[src/rtl/muldiv_unit.sv]
// muldiv_unit: iterative radix-2 multiply/divide unit holding the HI/LO registers
module muldiv_unit #(
  parameter int WIDTH = 32,
  parameter int CNT_W = 6
) (
  input  logic             clk,
  input  logic             rst,
  input  logic             start,
  input  logic [1:0]       op,
  input  logic [WIDTH-1:0] operand_a,
  input  logic [WIDTH-1:0] operand_b,
  input  logic             hi_we,
  input  logic             lo_we,
  input  logic [WIDTH-1:0] wdata,
  output logic             busy,
  output logic             done,
  output logic [WIDTH-1:0] hi,
  output logic [WIDTH-1:0] lo
);
  localparam logic [1:0] IDLE  = 2'd0;
  localparam logic [1:0] CALC  = 2'd1;
  localparam logic [1:0] FIXUP = 2'd2;
  localparam logic [1:0] DONE  = 2'd3;
  logic [1:0]         state_q, state_d;
  logic [CNT_W-1:0]   cnt_q, cnt_d;
  logic [2*WIDTH-1:0] p_q, p_d;
  logic [WIDTH-1:0]   b_q, b_d;
  logic               div_q, div_d;
  logic               neg_q, neg_d;
  logic               negr_q, negr_d;
  logic [WIDTH-1:0]   hi_q, hi_d;
  logic [WIDTH-1:0]   lo_q, lo_d;
  logic               a_neg, b_neg, accept;
  logic [WIDTH-1:0]   a_mag, b_mag;
  logic [WIDTH:0]     sum, trial;
  logic [2*WIDTH-1:0] mul_next, div_next, prod_f;
  logic [WIDTH-1:0]   q_f, r_f;
  assign busy = state_q == CALC || state_q == FIXUP;
  assign done = state_q == DONE;
  assign hi = hi_q;
  assign lo = lo_q;
  assign accept = start && !busy;
  // Datapath: operand magnitudes, one shift-add / restoring step, and sign fixup.
  // p_q holds {upper, lower}: for multiply the partial product over the multiplier,
  // for divide the partial remainder over the dividend/quotient bits.
  always_comb begin
    a_neg = !op[0] && operand_a[WIDTH-1];
    b_neg = !op[0] && operand_b[WIDTH-1];
    a_mag = a_neg ? -operand_a : operand_a;
    b_mag = b_neg ? -operand_b : operand_b;
    sum = {1'b0, p_q[2*WIDTH-1:WIDTH]} + (p_q[0] ? {1'b0, b_q} : '0);
    mul_next = {sum, p_q[WIDTH-1:1]};
    trial = p_q[2*WIDTH-1:WIDTH-1] - {1'b0, b_q};
    div_next = trial[WIDTH] ? {p_q[2*WIDTH-2:0], 1'b0} : {trial[WIDTH-1:0], p_q[WIDTH-2:0], 1'b1};
    prod_f = neg_q ? -p_q : p_q;
    q_f = neg_q ? -p_q[WIDTH-1:0] : p_q[WIDTH-1:0];
    r_f = negr_q ? -p_q[2*WIDTH-1:WIDTH] : p_q[2*WIDTH-1:WIDTH];
  end
  // Next-state: MTHI/MTLO when idle, launch, iterate, then commit the signed result.
  // A zero divisor keeps the quotient unsigned so LO reads all ones for DIV too.
  always_comb begin
    state_d = state_q;
    cnt_d = cnt_q;
    p_d = p_q;
    b_d = b_q;
    div_d = div_q;
    neg_d = neg_q;
    negr_d = negr_q;
    hi_d = hi_we && !busy ? wdata : hi_q;
    lo_d = lo_we && !busy ? wdata : lo_q;
    if (accept) begin
      state_d = CALC;
      cnt_d = '0;
      div_d = op[1];
      neg_d = (a_neg ^ b_neg) && !(op[1] && operand_b == '0);
      negr_d = a_neg;
      p_d = {{WIDTH{1'b0}}, op[1] ? a_mag : b_mag};
      b_d = op[1] ? b_mag : a_mag;
    end else if (state_q == CALC) begin
      p_d = div_q ? div_next : mul_next;
      cnt_d = cnt_q + 1'b1;
      state_d = cnt_q == CNT_W'(WIDTH - 1) ? FIXUP : CALC;
    end else if (state_q == FIXUP) begin
      {hi_d, lo_d} = div_q ? {r_f, q_f} : prod_f;
      state_d = DONE;
    end else if (state_q == DONE) begin
      state_d = IDLE;
    end
  end
  // State registers with asynchronous reset discarding any partial result.
  always_ff @(posedge clk or posedge rst) begin
    if (rst) begin
      state_q <= IDLE;
      cnt_q <= '0;
      p_q <= '0;
      b_q <= '0;
      div_q <= 1'b0;
      neg_q <= 1'b0;
      negr_q <= 1'b0;
      hi_q <= '0;
      lo_q <= '0;
    end else begin
      state_q <= state_d;
      cnt_q <= cnt_d;
      p_q <= p_d;
      b_q <= b_d;
      div_q <= div_d;
      neg_q <= neg_d;
      negr_q <= negr_d;
      hi_q <= hi_d;
      lo_q <= lo_d;
    end
  end
endmodule
[config.mk]
export PLATFORM = asap7
export DESIGN_NAME = muldiv_unit
export DESIGN_NICKNAME = d
export VERILOG_FILES = /design/src/rtl/muldiv_unit.sv
export SDC_FILE = /design/constraint.sdc
export NUM_CORES = 1
export LEC_CHECK = 0
export ABC_AREA = 1
export BUFFER_PORTS_ARGS = -buffer_cell BUFx2_ASAP7_75t_R
export CORE_MARGIN = 1
export CORE_UTILIZATION = 55
export CORNER = WC
export CTS_CLUSTER_DIAMETER = 10
export DETAILED_ROUTE_END_ITERATION = 12
export PLACE_DENSITY = 0.77
export SKIP_CTS_REPAIR_TIMING = 1
export SLEW_MARGIN = 10
export SYNTH_ARGS = -nofsm -noshare
export SYNTH_HDL_FRONTEND = slang
export SYNTH_SLANG_ARGS = --single-unit
[constraint.sdc]
# times in ps, capacitances in fF
create_clock -name clk -period 880 [get_ports clk]
set_clock_uncertainty 15 [all_clocks]
set_input_delay 88 -clock clk [delete_from_list [all_inputs] [get_ports clk]]
set_output_delay 88 -clock clk [all_outputs]
set_load 2 [all_outputs]
==> results of run 1 <==
[cells in the final DEF, fill, tap and decap left out, types with 39 or more instances in the layout]
cell and n:
BUFx2_ASAP7_75t_R 219, AND3x1_ASAP7_75t_R 78, XOR2x2_ASAP7_75t_R 139, INVx1_ASAP7_75t_R 391
OAI21x1_ASAP7_75t_R 237, AOI22x1_ASAP7_75t_R 41, NOR2x1_ASAP7_75t_R 293, OA21x2_ASAP7_75t_R 70
AO32x1_ASAP7_75t_R 39, TIEHIx1_ASAP7_75t_R 171, AO21x1_ASAP7_75t_R 202, AOI21x1_ASAP7_75t_R 194
AND2x2_ASAP7_75t_R 113, NAND2x1_ASAP7_75t_R 315, DFFASRHQNx1_ASAP7_75t_R 171
[per-stage QoR]
| stage | util [%] | worst slack, ps |
|---|---|---|
| after floorplan | - | 249.4 |
| after global placement | 58.15 | 155.4 |
| after detailed placement | 58.15 | 145.6 |
| after CTS | 59.69 | 134.3 |
| after global routing | 60.03 | 108.7 |
| final | 60.03 | 126.9 |
[power breakdown]
group	total, mW	switching [mW]	internal [mW]
clock network	0.217	0.0939	0.123
registers	0.462	0.140	0.321
logic	2.08	1.23	0.853
total	2.76	1.46	1.30
[path summary, 6_finish.rpt]
check / slack [ps] / startpoint / to / cells after the start
min in group clk: 7 / operand_b[31] / neg_q / 4
setup / recovery: 127 / b_q[1] / p_q[36] / 12
hold / removal: 5 / rst / cnt_q[1] / 3
hold reg to reg: 85 / p_q[20] / p_q[20] / 1
max in group asynchronous: 574 / rst / p_q[58] / 4
setup reg to reg: 127 / b_q[1] / p_q[36] / 12
[area by class of cell]
class                           instances  area (um2)  share of cell area [%]
Sequential cell                       171       64.82                   19.53
Timing Repair Buffer                  234       17.69                   5.327
Multi-Input combinational cell       1951       210.0                   63.24
Tap cell                              174       5.074                   1.528
Inverter                              412       18.47                   5.564
Tie cell                              171       7.480                   2.253
Clock buffer                           20       5.919                   1.783
Clock inverter                         12       2.581                  0.7773
[cell families after synthesis]
family	Yosys count	share of synthesized area (%)
simple gates	918	27.74
other cells	1	0.01427
fa+ha+maj	3	0.1760
compound gates	855	31.42
flops	171	21.15
buf+inv	562	10.32
xor+xnor	175	9.178
[registers in the layout, summed over array words and instances (netlist names)]
| register | flops |
|---|---|
| hi | 32 |
| p_q | 64 |
| neg_q | 1 |
| negr_q | 1 |
| state_q | 2 |
| div_q | 1 |
| cnt_q | 6 |
| b_q | 32 |
| lo | 32 |
[per-layer routing]
layer	vias to the layer above	track usage, %
M1	9149	-
M2	13676	37.92
M3	2565	30.38
M4	241	5.458
M5	6	4.852
M6	2	0
M7	-	0.06029
[worst min-delay path, stage by stage]
cell and delay, ps:
BUFx2_ASAP7_75t_R 24, BUFx2_ASAP7_75t_R 33, INVx6_ASAP7_75t_R 49
==> run summary, run 1 <==
The run finished with clean final reports. After layout, the minimum clock period comes to 753.1 ps. The tools report the area enclosed by the die boundary as 655.6 um2.

The tool flagged a number of max-cap violations equal to 0. The synthesized design spends more area on one cell type than any other, namely DFFASRHQNx1_ASAP7_75t_R. The floorplan has 87 rows.

With fillers left out, the area of the finished cells amounts to 332.0 um2. After synthesis, the share of flip-flops with an asynchronous set or reset is 100.0%. Clock tree synthesis found a total of 171 sinks. The placer's final routability congestion estimate is 0.7068, and the wire length of the first global-routing pass is 12.79 mm. Entering global routing, the biggest net connects 78 pins. The run gives 8.794 mm as the post-detailed-routing wire length. By count the netlist is led by INVx1_ASAP7_75t_R (396), NAND2x1_ASAP7_75t_R (315), NOR2x1_ASAP7_75t_R (293). The setup TNS after final layout was 0 ps. The element type at the critical path end was a register. Wire segments on M3 add up to 4.052 mm in the final route. The finished layout holds 3145 standard cells, fillers aside. In this design, the stage delay of the slowest critical-path cell is 121 ps. The number of cells produced by synthesis was 2685. After detailed routing, the number of remaining DRC violations is 0. After synthesis, flip-flops and latches occupy 21.15% of the total area. Synthesis inferred 171 register bits. At the end of the flow, the number of nets in the layout was 3063. Using the TritonRoute via totals, the vias-per-cell ratio works out to 8.152.

Setup violations remaining at the end of the flow were counted as 0. The critical path is of the reg2reg type. HPWL after detailed placement: 7.291 mm.

Most instantiated library cell after synthesis: INVx1_ASAP7_75t_R. The run gives 0 as the count of antenna-violating nets left after detailed routing. The run gives 0 as the aggregate global routing overflow. The tools report the overall via count from detail_route as 25639. The die is 25.60 um wide. The first detailed-routing pass took 4 iterations.

The aggregate global-route resource usage was 16.01%. Post-route fraction of the period consumed by the critical path: 85.58%. At the worst endpoint, the required time is 947 ps. The endpoint arrival time on the critical path is 821 ps, and the placement-stage cell area is 321.6 um2. After detailed placement, the design holds a cell count of 3089. Commonest register cell after synthesis: DFFASRHQNx1_ASAP7_75t_R.

Layout overhead on the synthesized area: 8.336%. Dividing the detail-routed wire length by the instance count gives 2.796 um. The run gives 553.0 um2 as the placeable core region.

The slowest stage of the critical path is the DFFASRHQNx1_ASAP7_75t_R cell. Signal routing reaches up to M7. The worst-case vdd ir drop was 0.003168 V.

The area fraction of the dominant cell type after synthesis works out to 21.15%. The number of buffers inserted during clock tree synthesis was 17. The via count of the first global-routing pass came out at 22255. Setup repair after global routing left no endpoint under its margin. The run gives 10.95% as the relative slew slack. The filler cells instantiated in the layout total 2875. The combined buffer and inverter count along the critical path is 1, and the slew at the pin closest to its max-slew limit is 285.0 ps. The run gives 0 as the max-slew violation count. By instance count, the cell type seen most on the critical path is OAI21x1_ASAP7_75t_R. In this run the number of H-tree levels came out at 4. After detailed routing, the M4 layer carries 1.484 mm of wire. Static timing analysis puts the maximum clock frequency at 1328 MHz. The kind of cell with the highest combined delay along the critical path is simple AND/OR/NAND/NOR gates.

Ranked by total cell area, the synthesized netlist is headed by DFFASRHQNx1_ASAP7_75t_R (21%), OAI21x1_ASAP7_75t_R (9.0%), NAND2x1_ASAP7_75t_R (9.0%), NOR2x1_ASAP7_75t_R (8.4%), AOI21x1_ASAP7_75t_R (7.4%). The count of synthesis-stage warnings from yosys is 1, and the M2 routed wirelength after detailed routing is 2.877 mm. TritonCTS built the clock tree. The number of different library cells used by synthesis comes to 47. The clock transition at the registers of the reported paths was 23 ps; the chip height was 25.60 um.

The worst-path maximum fanout was 20; the power per cell area was 8313 mW/mm2. Buffers placed on the I/O ports in this run total 168. The initial core utilization was 55.41%. The worst hold slack after final layout was 5.496 ps. Traced cell by cell, the critical path runs through INVx1 -> FAx1 -> OAI21x1 -> AOI21x1 -> NAND2x1 -> AOI21x1 -> OAI21x1 -> NAND3x2 -> AND2x2 -> AND3x1 -> OAI21x1 -> NAND2x1. The proportion of layout cells with a drive suffix above 1 works out to 23.09%. The clock latency on the worst-skew pair is 123 ps, and the number of top-level design ports is 169. The number of failing hold endpoints at the final stage is 0. The cell sitting at the root of the clock tree is a BUFx8_ASAP7_75t_R.

The run gives 306.4 um2 as the summed instance area of the synthesized netlist. Total power: 2.760 mW. After the first detailed-routing iteration, the DRC count stood at 647.

A synthesized cell averages 0.1141 um2. 0 antenna diodes ended up in the layout. STA classifies the critical path startpoint as a register. Class of the tightest hold or removal check: in2async. The clock tree buffer depth is 2. For the total leakage power, the log shows 3159 nW.
Note: power is estimated with default switching activity, not from simulation.
==> inputs of run 2 (changes only) <==
- PLACE_DENSITY: 0.77 -> 0.75
- clock period: 880 -> 790 ps (I/O delays scaled with it)
==> run 2 against run 1 <==
Against the previous run: die area did not move; cell area is 1.5% higher; combinational power grew 13%; count of clock-buffer cells in the layout shrank 3; sequential share of layout area decreased by 0.29 points; critical path depth unchanged; sequential power increased by 9.7%; power increased by 12%; final cell count is 1.9% higher; wire length up 1.4%; non-clock buffer count rose by 60; setup slack got worse by 58 ps; critical path type unchanged; largest cell class unchanged; largest power group unchanged.
==> run summary, run 2 (synthesis gave the netlist of run 1 again) <==
The flow ran to the end, and the final reports show no timing, DRC or antenna violations. Relative slew slack: 4.757% (was 10.95%). The fraction of the core area covered by cells at the end of the flow is 60.95% (was 60.03%).

The count of antenna-violating nets left after detailed routing was 0 (unchanged); the total leakage power was 3222 nW (was 3159 nW). The tools report the total power as 3.097 mW (was 2.760 mW). The die outline width is 25.60 um (unchanged), and the placed instance count is 3113 (was 3089). The tools report the library cell used as clock root buffer as BUFx8_ASAP7_75t_R (unchanged).

For the combinational share of power, the log shows 75.7% (was 75.4%). The chip height was 25.60 um (unchanged). The clock share of power is 7.9% (about the same), and the ratio of routed vias to standard cells is 8.018 (was 8.152). The path type of the worst setup path is reg2reg (unchanged). For hold timing, the worst endpoint is p_q[27]. Proportion of layout cells with a drive suffix above 1: 24.61% (was 23.09%). The logs give 1.640 mW (was 1.460 mW) for the switching power summed over all nets and 2 (unchanged) for the clock tree buffer depth. The layout net count was 3123 (was 3063). The tools report the worst-case vdd ir drop as 0.003487 V (was 0.003168 V). The pin count of the biggest net entering global routing was 85 (was 78); the area enclosed by the die boundary was 655.6 um2 (unchanged). Register with the most flip-flops: p_q (unchanged). The tools report the final-layout fill cell count as 2882 (was 2875). The number of flip-flops in the largest register is 64 (unchanged), and the placement-stage worst setup slack is 94.76 ps (was 145.6 ps). Slew at the pin closest to its max-slew limit: 304.8 ps (was 285.0 ps). The number of cells on the worst reg-to-reg path is 12 (unchanged), and the number of non-filler instances in the completed layout is 3205 (was 3145). The setup TNS after final layout came out at 0 ps (unchanged). The tools report the aggregate global routing overflow as 0 (unchanged). The worst hold slack after final layout is 4.623 ps (was 5.496 ps), and the required time of the critical path is 856 ps (was 947 ps).

The category of the worst setup path launch point is a register (unchanged). Endpoint of the lowest-slack register-to-register path: p_q[51] (was p_q[36]). The final critical path time including I/O delays and setup was 721.0 ps (was 753.1 ps); the internal power was 1.454 mW (was 1.297 mW). Switching fraction of total power: 52.96% (was 52.90%). Reg-to-reg critical path startpoint: p_q[0] (was b_q[1]). The tools report the number of buffers inserted during clock tree synthesis as 17 (unchanged).

The tools report the element type at the critical path end as a register (unchanged). Summed area of non-filler cells in the final layout: 337.1 um2 (was 332.0 um2). The setup slack after layout was 69.03 ps (was 126.9 ps); the post-detailed-routing wire length was 8.915 mm (was 8.794 mm). The overall via count from detail_route is 25698 (was 25639).

The via count of the first global-routing pass was 22298 (was 22255); the placement row count was 87 (unchanged). The clock transition at the registers of the reported paths was 24 ps (was 23 ps); the count of unresolved DRC violations after routing was 0 (unchanged). The worst hold path passes through 4 cells. The length of the first detailed-routing pass in iterations came out at 4 (unchanged). The worst-path maximum fanout came out at 44 (was 20). The total number of H-tree levels was 4 (unchanged).

Wire length of the first global-routing pass: 12.91 mm (was 12.79 mm). Setup repair after global routing left no endpoint under its margin. Class of the tightest hold or removal check: in2reg (was in2async).

The tools report the placer's final routability congestion estimate as 0.6442 (was 0.7068). The number of design-rule violations left by the first detailed-router iteration came out at 640 (was 647). The number of maximum-capacitance constraint violations came out at 0 (unchanged). The most common library cell in the layout ignoring fill and taps is INVx1_ASAP7_75t_R (unchanged). For the number of failing hold endpoints at the final stage, the log shows 0 (unchanged). The sink count of the clock tree is 171 (unchanged). Final number of setup-violating endpoints: 0 (unchanged). The hold path startpoint is operand_a[27]. The wire length per cell after detailed routing was 2.782 um (was 2.796 um).

Worst-case register-to-register setup slack: 69 ps (was 127 ps). Aggregate global-route resource usage: 16.14% (was 16.01%). For the placement-stage cell area, the log shows 323.6 um2 (was 321.6 um2).

Commonest non-fill, non-tap cells in the layout: INVx1_ASAP7_75t_R (391), NAND2x1_ASAP7_75t_R (315), NOR2x1_ASAP7_75t_R (293) (unchanged). The post-route fraction of the period consumed by the critical path is 91.26% (was 85.58%). The number of buffer cells added on primary ports came out at 168 (unchanged). The initial core utilization came out at 55.41% (unchanged). Layout overhead on the synthesized area: 9.991% (was 8.336%).

TritonCTS built the clock tree. The sequential fraction of design power is 16.4% (was 16.7%), and the number of top-level design ports is 169 (unchanged). The logs give 128 ps (was 123 ps) for the clock latency on the worst-skew pair and 553.0 um2 (unchanged) for the placeable core region. The highest clock rate was 1387 MHz (was 1328 MHz); the endpoint arrival time on the critical path was 787 ps (was 821 ps). The antenna diode instance count was 0 (unchanged); the max-slew violation count was 0 (unchanged). The power per cell area works out to 9189 mW/mm2 (was 8313 mW/mm2). The HPWL after detailed placement was 7.358 mm (was 7.291 mm).
==> run 2: changes by cell type in the layout (fill, tap and decap cells not counted), sizes merged <==
cell,change
CKINVDC,+3
BUF,+57
==> run 2: layout make-up <==
class                   instances  area (um2)  share of cell area [%]
multi-input cells            1951       210.0                   62.29
flip-flops and latches        171       64.82                   19.23
repair buffers                294       22.22                   6.592
inverters                     412       18.47                   5.481
tie cells                     171       7.480                   2.219
clock buffers                  17       5.307                   1.575
well taps                     174       5.074                   1.505
clock inverters                15       3.732                   1.107
==> run 2: power groups by stage <==
stage | registers [mW] | clock network, mW | logic [mW]
final | 0.507 | 0.246 | 2.34
after floorplan | 0.421 | 0 | 2.07
after CTS | 0.500 | 0.245 | 2.31
after global routing | 0.510 | 0.253 | 2.43
after global placement | 0.501 | 0 | 2.28
after detailed placement | 0.504 | 0 | 2.31
==> run 2: worst max-delay path by stage <==
| stage | start | to | cells after the start |
|---|---|---|---|
| floorplan | p_q[31] | p_q[36] | 15 |
| global route | p_q[0] | p_q[51] | 13 |
| global placement | p_q[0] | p_q[58] | 14 |
| detailed placement | p_q[31] | p_q[36] | 13 |
| finish | p_q[0] | p_q[51] | 12 |
| CTS | p_q[0] | p_q[51] | 12 |
==> run 2: per-layer routing <==
metal,part of all wire [%],vias up,GRT usage (%),routed length (um)
M1,-,9266,-,-
M2,33,13966,37.19,2939
M3,49,2255,32.69,4330
M4,16,207,5.559,1393
M5,2.8,4,3.227,250
M6,0.011,0,0,1
M7,0,-,0,0
==> run 2: critical path: stages, from the launching register on <==
cell and delay, ps:
DFFASRHQNx1_ASAP7_75t_R 112, BUFx5_ASAP7_75t_R 98, NOR2x1_ASAP7_75t_R 77, XOR2x2_ASAP7_75t_R 67
NAND2x1_ASAP7_75t_R 36, NOR2x1_ASAP7_75t_R 44, AOI21x1_ASAP7_75t_R 49, AOI21x1_ASAP7_75t_R 42
AOI21x1_ASAP7_75t_R 33, OAI21x1_ASAP7_75t_R 21, NOR2x1_ASAP7_75t_R 27, AOI21x1_ASAP7_75t_R 19
OAI21x1_ASAP7_75t_R 22
==> inputs of run 3 (changes only) <==
- ABC_AREA: 1 -> default
- TNS_END_PERCENT: default -> 1
==> run 3 against run 2 <==
Against the previous run: register-to-register slack got worse by 61 ps; global-route usage grew 0.16 points; largest power group unchanged; critical path depth decreased by 1; non-clock buffer count rose by 67.
==> run summary, run 3 <==
The run gives 0 (unchanged) as the count of antenna-violating nets left after detailed routing. The run gives 2 (unchanged) as the clock tree buffer depth. The share of synthesized cell area in and, or, nand and nor gates was 21.81% (was 27.74%); the switching fraction of total power was 42.40% (was 52.96%). Power per cell area: 9625 mW/mm2 (was 9189 mW/mm2). The most numerous cell on the critical path is OR4x1_ASAP7_75t_R (was AOI21x1_ASAP7_75t_R).

Number of buffers inserted during clock tree synthesis: 17 (unchanged). The post-synthesis register bit count was 171 (unchanged); the length of the first detailed-routing pass in iterations was 4 (unchanged). The sequential element share of the synthesized area came out at 23.82% (was 21.15%).

The number of flip-flops in the largest register is 64 (unchanged). The run gives 3114 nW (was 3222 nW) as the total leakage power. The logs give 1.332 mm (was 1.393 mm) for the routed length on M4 and 20258 (was 22298) for the via count of the first global-routing pass. The run gives 2.954 mW (was 3.097 mW) as the total power. The wire length per cell after detailed routing was 2.949 um (was 2.782 um); the aggregate global-route resource usage was 16.30% (was 16.14%).

Slew at the pin closest to its max-slew limit: 241.6 ps (was 304.8 ps). The setup TNS after final layout is 0 ps (unchanged), and the combined buffer and inverter count along the critical path is 0 (was 1). The class of the tightest hold or removal check was in2reg (unchanged). The cell type group with the largest total delay on the critical path is compound AO/OA/AOI/OAI gates (unchanged).

The clock transition at the registers of the reported paths was 22 ps (was 24 ps); the number of top-level design ports was 169 (unchanged). The register with the most flip-flops is p_q (unchanged). Number of failing hold endpoints at the final stage: 0 (unchanged). The post-synthesis share of cell area spent on full adders, half adders and majority gates is 2.078% (was 0.1760%), and the overall via count from detail_route is 23715 (was 25698). The cell taking the most area after synthesis is DFFASRHQNx1_ASAP7_75t_R (unchanged). The path type of the worst setup path is reg2reg (unchanged). The logs give 1 (unchanged) for the count of synthesis-stage warnings from yosys and 2675 (was 3123) for the layout net count.

The placement row count was 82 (was 87). The area fraction of the dominant cell type after synthesis is 23.82% (was 21.15%), and the number of design-rule violations left by the first detailed-router iteration is 603 (was 640). The run gives 16.0% (was 16.4%) as the sequential fraction of design power. TritonCTS built the clock tree.

The worst-path cell with the longest stage delay was DFFASRHQNx1_ASAP7_75t_R (unchanged). The dominant combinational cell family by area after synthesis is compound AO/OA/AOI/OAI gates (unchanged). The post-route fraction of the period consumed by the critical path came out at 99.02% (was 91.26%). The tools report the relative slew slack as 24.49% (was 4.757%).

Top post-synthesis cells by count: AO21x1_ASAP7_75t_R (288), XNOR2x2_ASAP7_75t_R (213), BUFx2_ASAP7_75t_R (174) (was INVx1_ASAP7_75t_R (396), NAND2x1_ASAP7_75t_R (315), NOR2x1_ASAP7_75t_R (293)). Area enclosed by the die boundary: 587.8 um2 (was 655.6 um2). For the worst-case vdd ir drop, the log shows 0.004052 V (was 0.003487 V). The layout overhead on the synthesized area is 12.74% (was 9.991%).

The logs give 0.6556 (was 0.6442) for the placer's final routability congestion estimate and 0 (unchanged) for the antenna diode instance count. Worst-path maximum fanout: 9 (was 44). The final critical path time including I/O delays and setup was 782.3 ps (was 721.0 ps). List of cells traversed by the critical path: OA21x2 -> OR4x1 -> OR4x1 -> AO22x1 -> OA211x2 -> OA222x2 -> OR4x1 -> OA211x2 -> XNOR2x2 -> AO32x1 -> AO21x1 (was BUFx5 -> NOR2x1 -> XOR2x2 -> NAND2x1 -> NOR2x1 -> AOI21x1 -> AOI21x1 -> AOI21x1 -> OAI21x1 -> NOR2x1 -> AOI21x1 -> OAI21x1). The internal power is 1.698 mW (was 1.454 mW), and the wire length of the first global-routing pass is 11.82 mm (was 12.91 mm).

Commonest register cell after synthesis: DFFASRHQNx1_ASAP7_75t_R (unchanged). Top area cells in the synthesized netlist: DFFASRHQNx1_ASAP7_75t_R (24%), XNOR2x2_ASAP7_75t_R (13%), AO21x1_ASAP7_75t_R (9.3%), AND2x2_ASAP7_75t_R (5.1%), BUFx2_ASAP7_75t_R (4.7%) (was DFFASRHQNx1_ASAP7_75t_R (21%), OAI21x1_ASAP7_75t_R (9.0%), NAND2x1_ASAP7_75t_R (9.0%), NOR2x1_ASAP7_75t_R (8.4%), AOI21x1_ASAP7_75t_R (7.4%)). The run gives 860 ps (was 856 ps) as the required time of the critical path. Setup repair after global routing could not meet its margin everywhere. The die outline width works out to 24.25 um (was 25.60 um).

The post-synthesis share of cell area spent on xor and xnor gates was 15.61% (was 9.178%). The logs give 0 (unchanged) for the max-slew violation count and 0 (unchanged) for the final number of setup-violating endpoints. The number of cells produced by synthesis is 2198 (was 2685), and the proportion of layout cells with a drive suffix above 1 is 43.05% (was 24.61%). The post-detailed-routing wire length was 8.101 mm (was 8.915 mm); the switching power summed over all nets was 1.252 mW (was 1.640 mW). The pin count of the biggest net entering global routing was 67 (was 85). The flow ran to the end, and the final reports show no timing, DRC or antenna violations. The tools report the sink count of the clock tree as 171 (unchanged).

The tools report the category of the worst setup path launch point as a register (unchanged). For the M2 routed wirelength after detailed routing, the log shows 2.625 mm (was 2.939 mm). The mean instance size in the synthesized netlist is 0.1238 um2 (was 0.1141 um2). The clock share of power was 7.8% (was 7.9%); the initial core utilization was 55.39% (was 55.41%). The count of unresolved DRC violations after routing is 0 (unchanged), and the clock latency on the worst-skew pair is 123 ps (was 128 ps).

The HPWL after detailed placement is 6.428 mm (was 7.358 mm), and the number of buffer cells added on primary ports is 168 (unchanged). The run gives 3.944 mm (was 4.330 mm) as the wire length on M3. The tools report the combinational share of power as 76.1% (was 75.7%).

The logs give 0 (unchanged) for the number of maximum-capacitance constraint violations and 4 (unchanged) for the total number of H-tree levels. Chip height: 24.25 um (was 25.60 um). The most instantiated library cell after synthesis is AO21x1_ASAP7_75t_R (was INVx1_ASAP7_75t_R). The library cell used as clock root buffer was BUFx8_ASAP7_75t_R (unchanged). The aggregate global routing overflow is 0 (unchanged). The compound-gate portion of the synthesized area is 29.10% (was 31.42%), and the highest clock rate is 1278 MHz (was 1387 MHz). The summed instance area of the synthesized netlist is 272.2 um2 (was 306.4 um2). Proportion of synthesized flip-flops having asynchronous set or reset: 100.0% (unchanged). Most common library cell in the layout ignoring fill and taps: BUFx2_ASAP7_75t_R (was INVx1_ASAP7_75t_R). For the number of distinct library cell variants in the gate-level netlist after synthesis, the log shows 42 (was 47).

Element type at the critical path end: a register (unchanged). Commonest non-fill, non-tap cells in the layout: BUFx2_ASAP7_75t_R (343), AO21x1_ASAP7_75t_R (287), XNOR2x2_ASAP7_75t_R (213) (was INVx1_ASAP7_75t_R (391), NAND2x1_ASAP7_75t_R (315), NOR2x1_ASAP7_75t_R (293)). The tools report the endpoint arrival time on the critical path as 853 ps (was 787 ps). The ratio of routed vias to standard cells was 8.633 (was 8.018); the critical path's largest stage delay was 139 ps (was 112 ps). The run gives 491.4 um2 (was 553.0 um2) as the placeable core region.
==> run 3: path summary, 6_finish.rpt <==
check                           from  endpoint  slack (ps)  cells after the start
setup / recovery              b_q[4]   p_q[62]           8                     11
hold / removal             wdata[10]    hi[10]           5                      4
setup reg to reg              b_q[4]   p_q[62]           8                     11
hold reg to reg             cnt_q[5]  cnt_q[5]          70                      1
max in group asynchronous        rst   p_q[62]         530                      5
min in group asynchronous        rst    lo[10]          16                      4
==> run 3: power groups by stage <==
stage	registers (mW)	logic (mW)	clock network (mW)
after floorplan	0.434	1.91	0
after global placement	0.472	2.18	0
after detailed placement	0.474	2.20	0
after CTS	0.470	2.21	0.232
after global routing	0.479	2.31	0.239
final	0.473	2.25	0.232
==> run 3: worst reg2reg max path, delay by kind of cell (launching register included) <==
kind | cells | stage delay (ps)
flops | 1 | 139
simple gates | 3 | 195
xor+xnor | 1 | 44
compound gates | 7 | 352
==> run 3: area by class of cell <==
class,count,area (um2)
clock buffers,18,5.482
clock inverters,14,2.858
fillers,2608,184.5
inverters,171,7.582
multi-input cells,1677,186.7
flip-flops and latches,171,64.82
well taps,164,4.782
tie cells,171,7.480
repair buffers,361,27.13
==> run 3: kinds of logic (layout without fill, tap and decap cells) <==
kind of cell,count (synthesis),in the layout
xor gates and xnor gates,265,265
AOI/OAI and AO/OA,716,716
buffers and inverters,349,564
and+or+nand+nor,654,654
other,1,171
DFF,171,171
adders and majority gates,42,42
==> run 3: layer usage <==
metal	part of all wire [%]	track usage, %	up-vias
M1	-	-	8266
M2	32	37.75	13017
M3	49	32.71	2228
M4	16	5.896	194
M5	2.2	3.198	6
M6	0.086	0.1274	4
M7	0.074	0.1143	-
==> run 3: metrics by stage <==
step	setup WS [ps]	area, um2	utilization [%]	hold WS [ps]	instances
2_1_floorplan	-118.2	280.0	-	64.73	2368
3_3_place_gp	27.52	295.6	60.15	68.05	2676
3_5_place_dp	18.04	295.6	60.15	69.52	2676
4_1_cts	9.514	303.9	61.85	-34.26	2708
5_1_grt	-8.159	306.9	62.45	0.04258	2747
6_report	7.745	306.9	62.45	5.423	2747
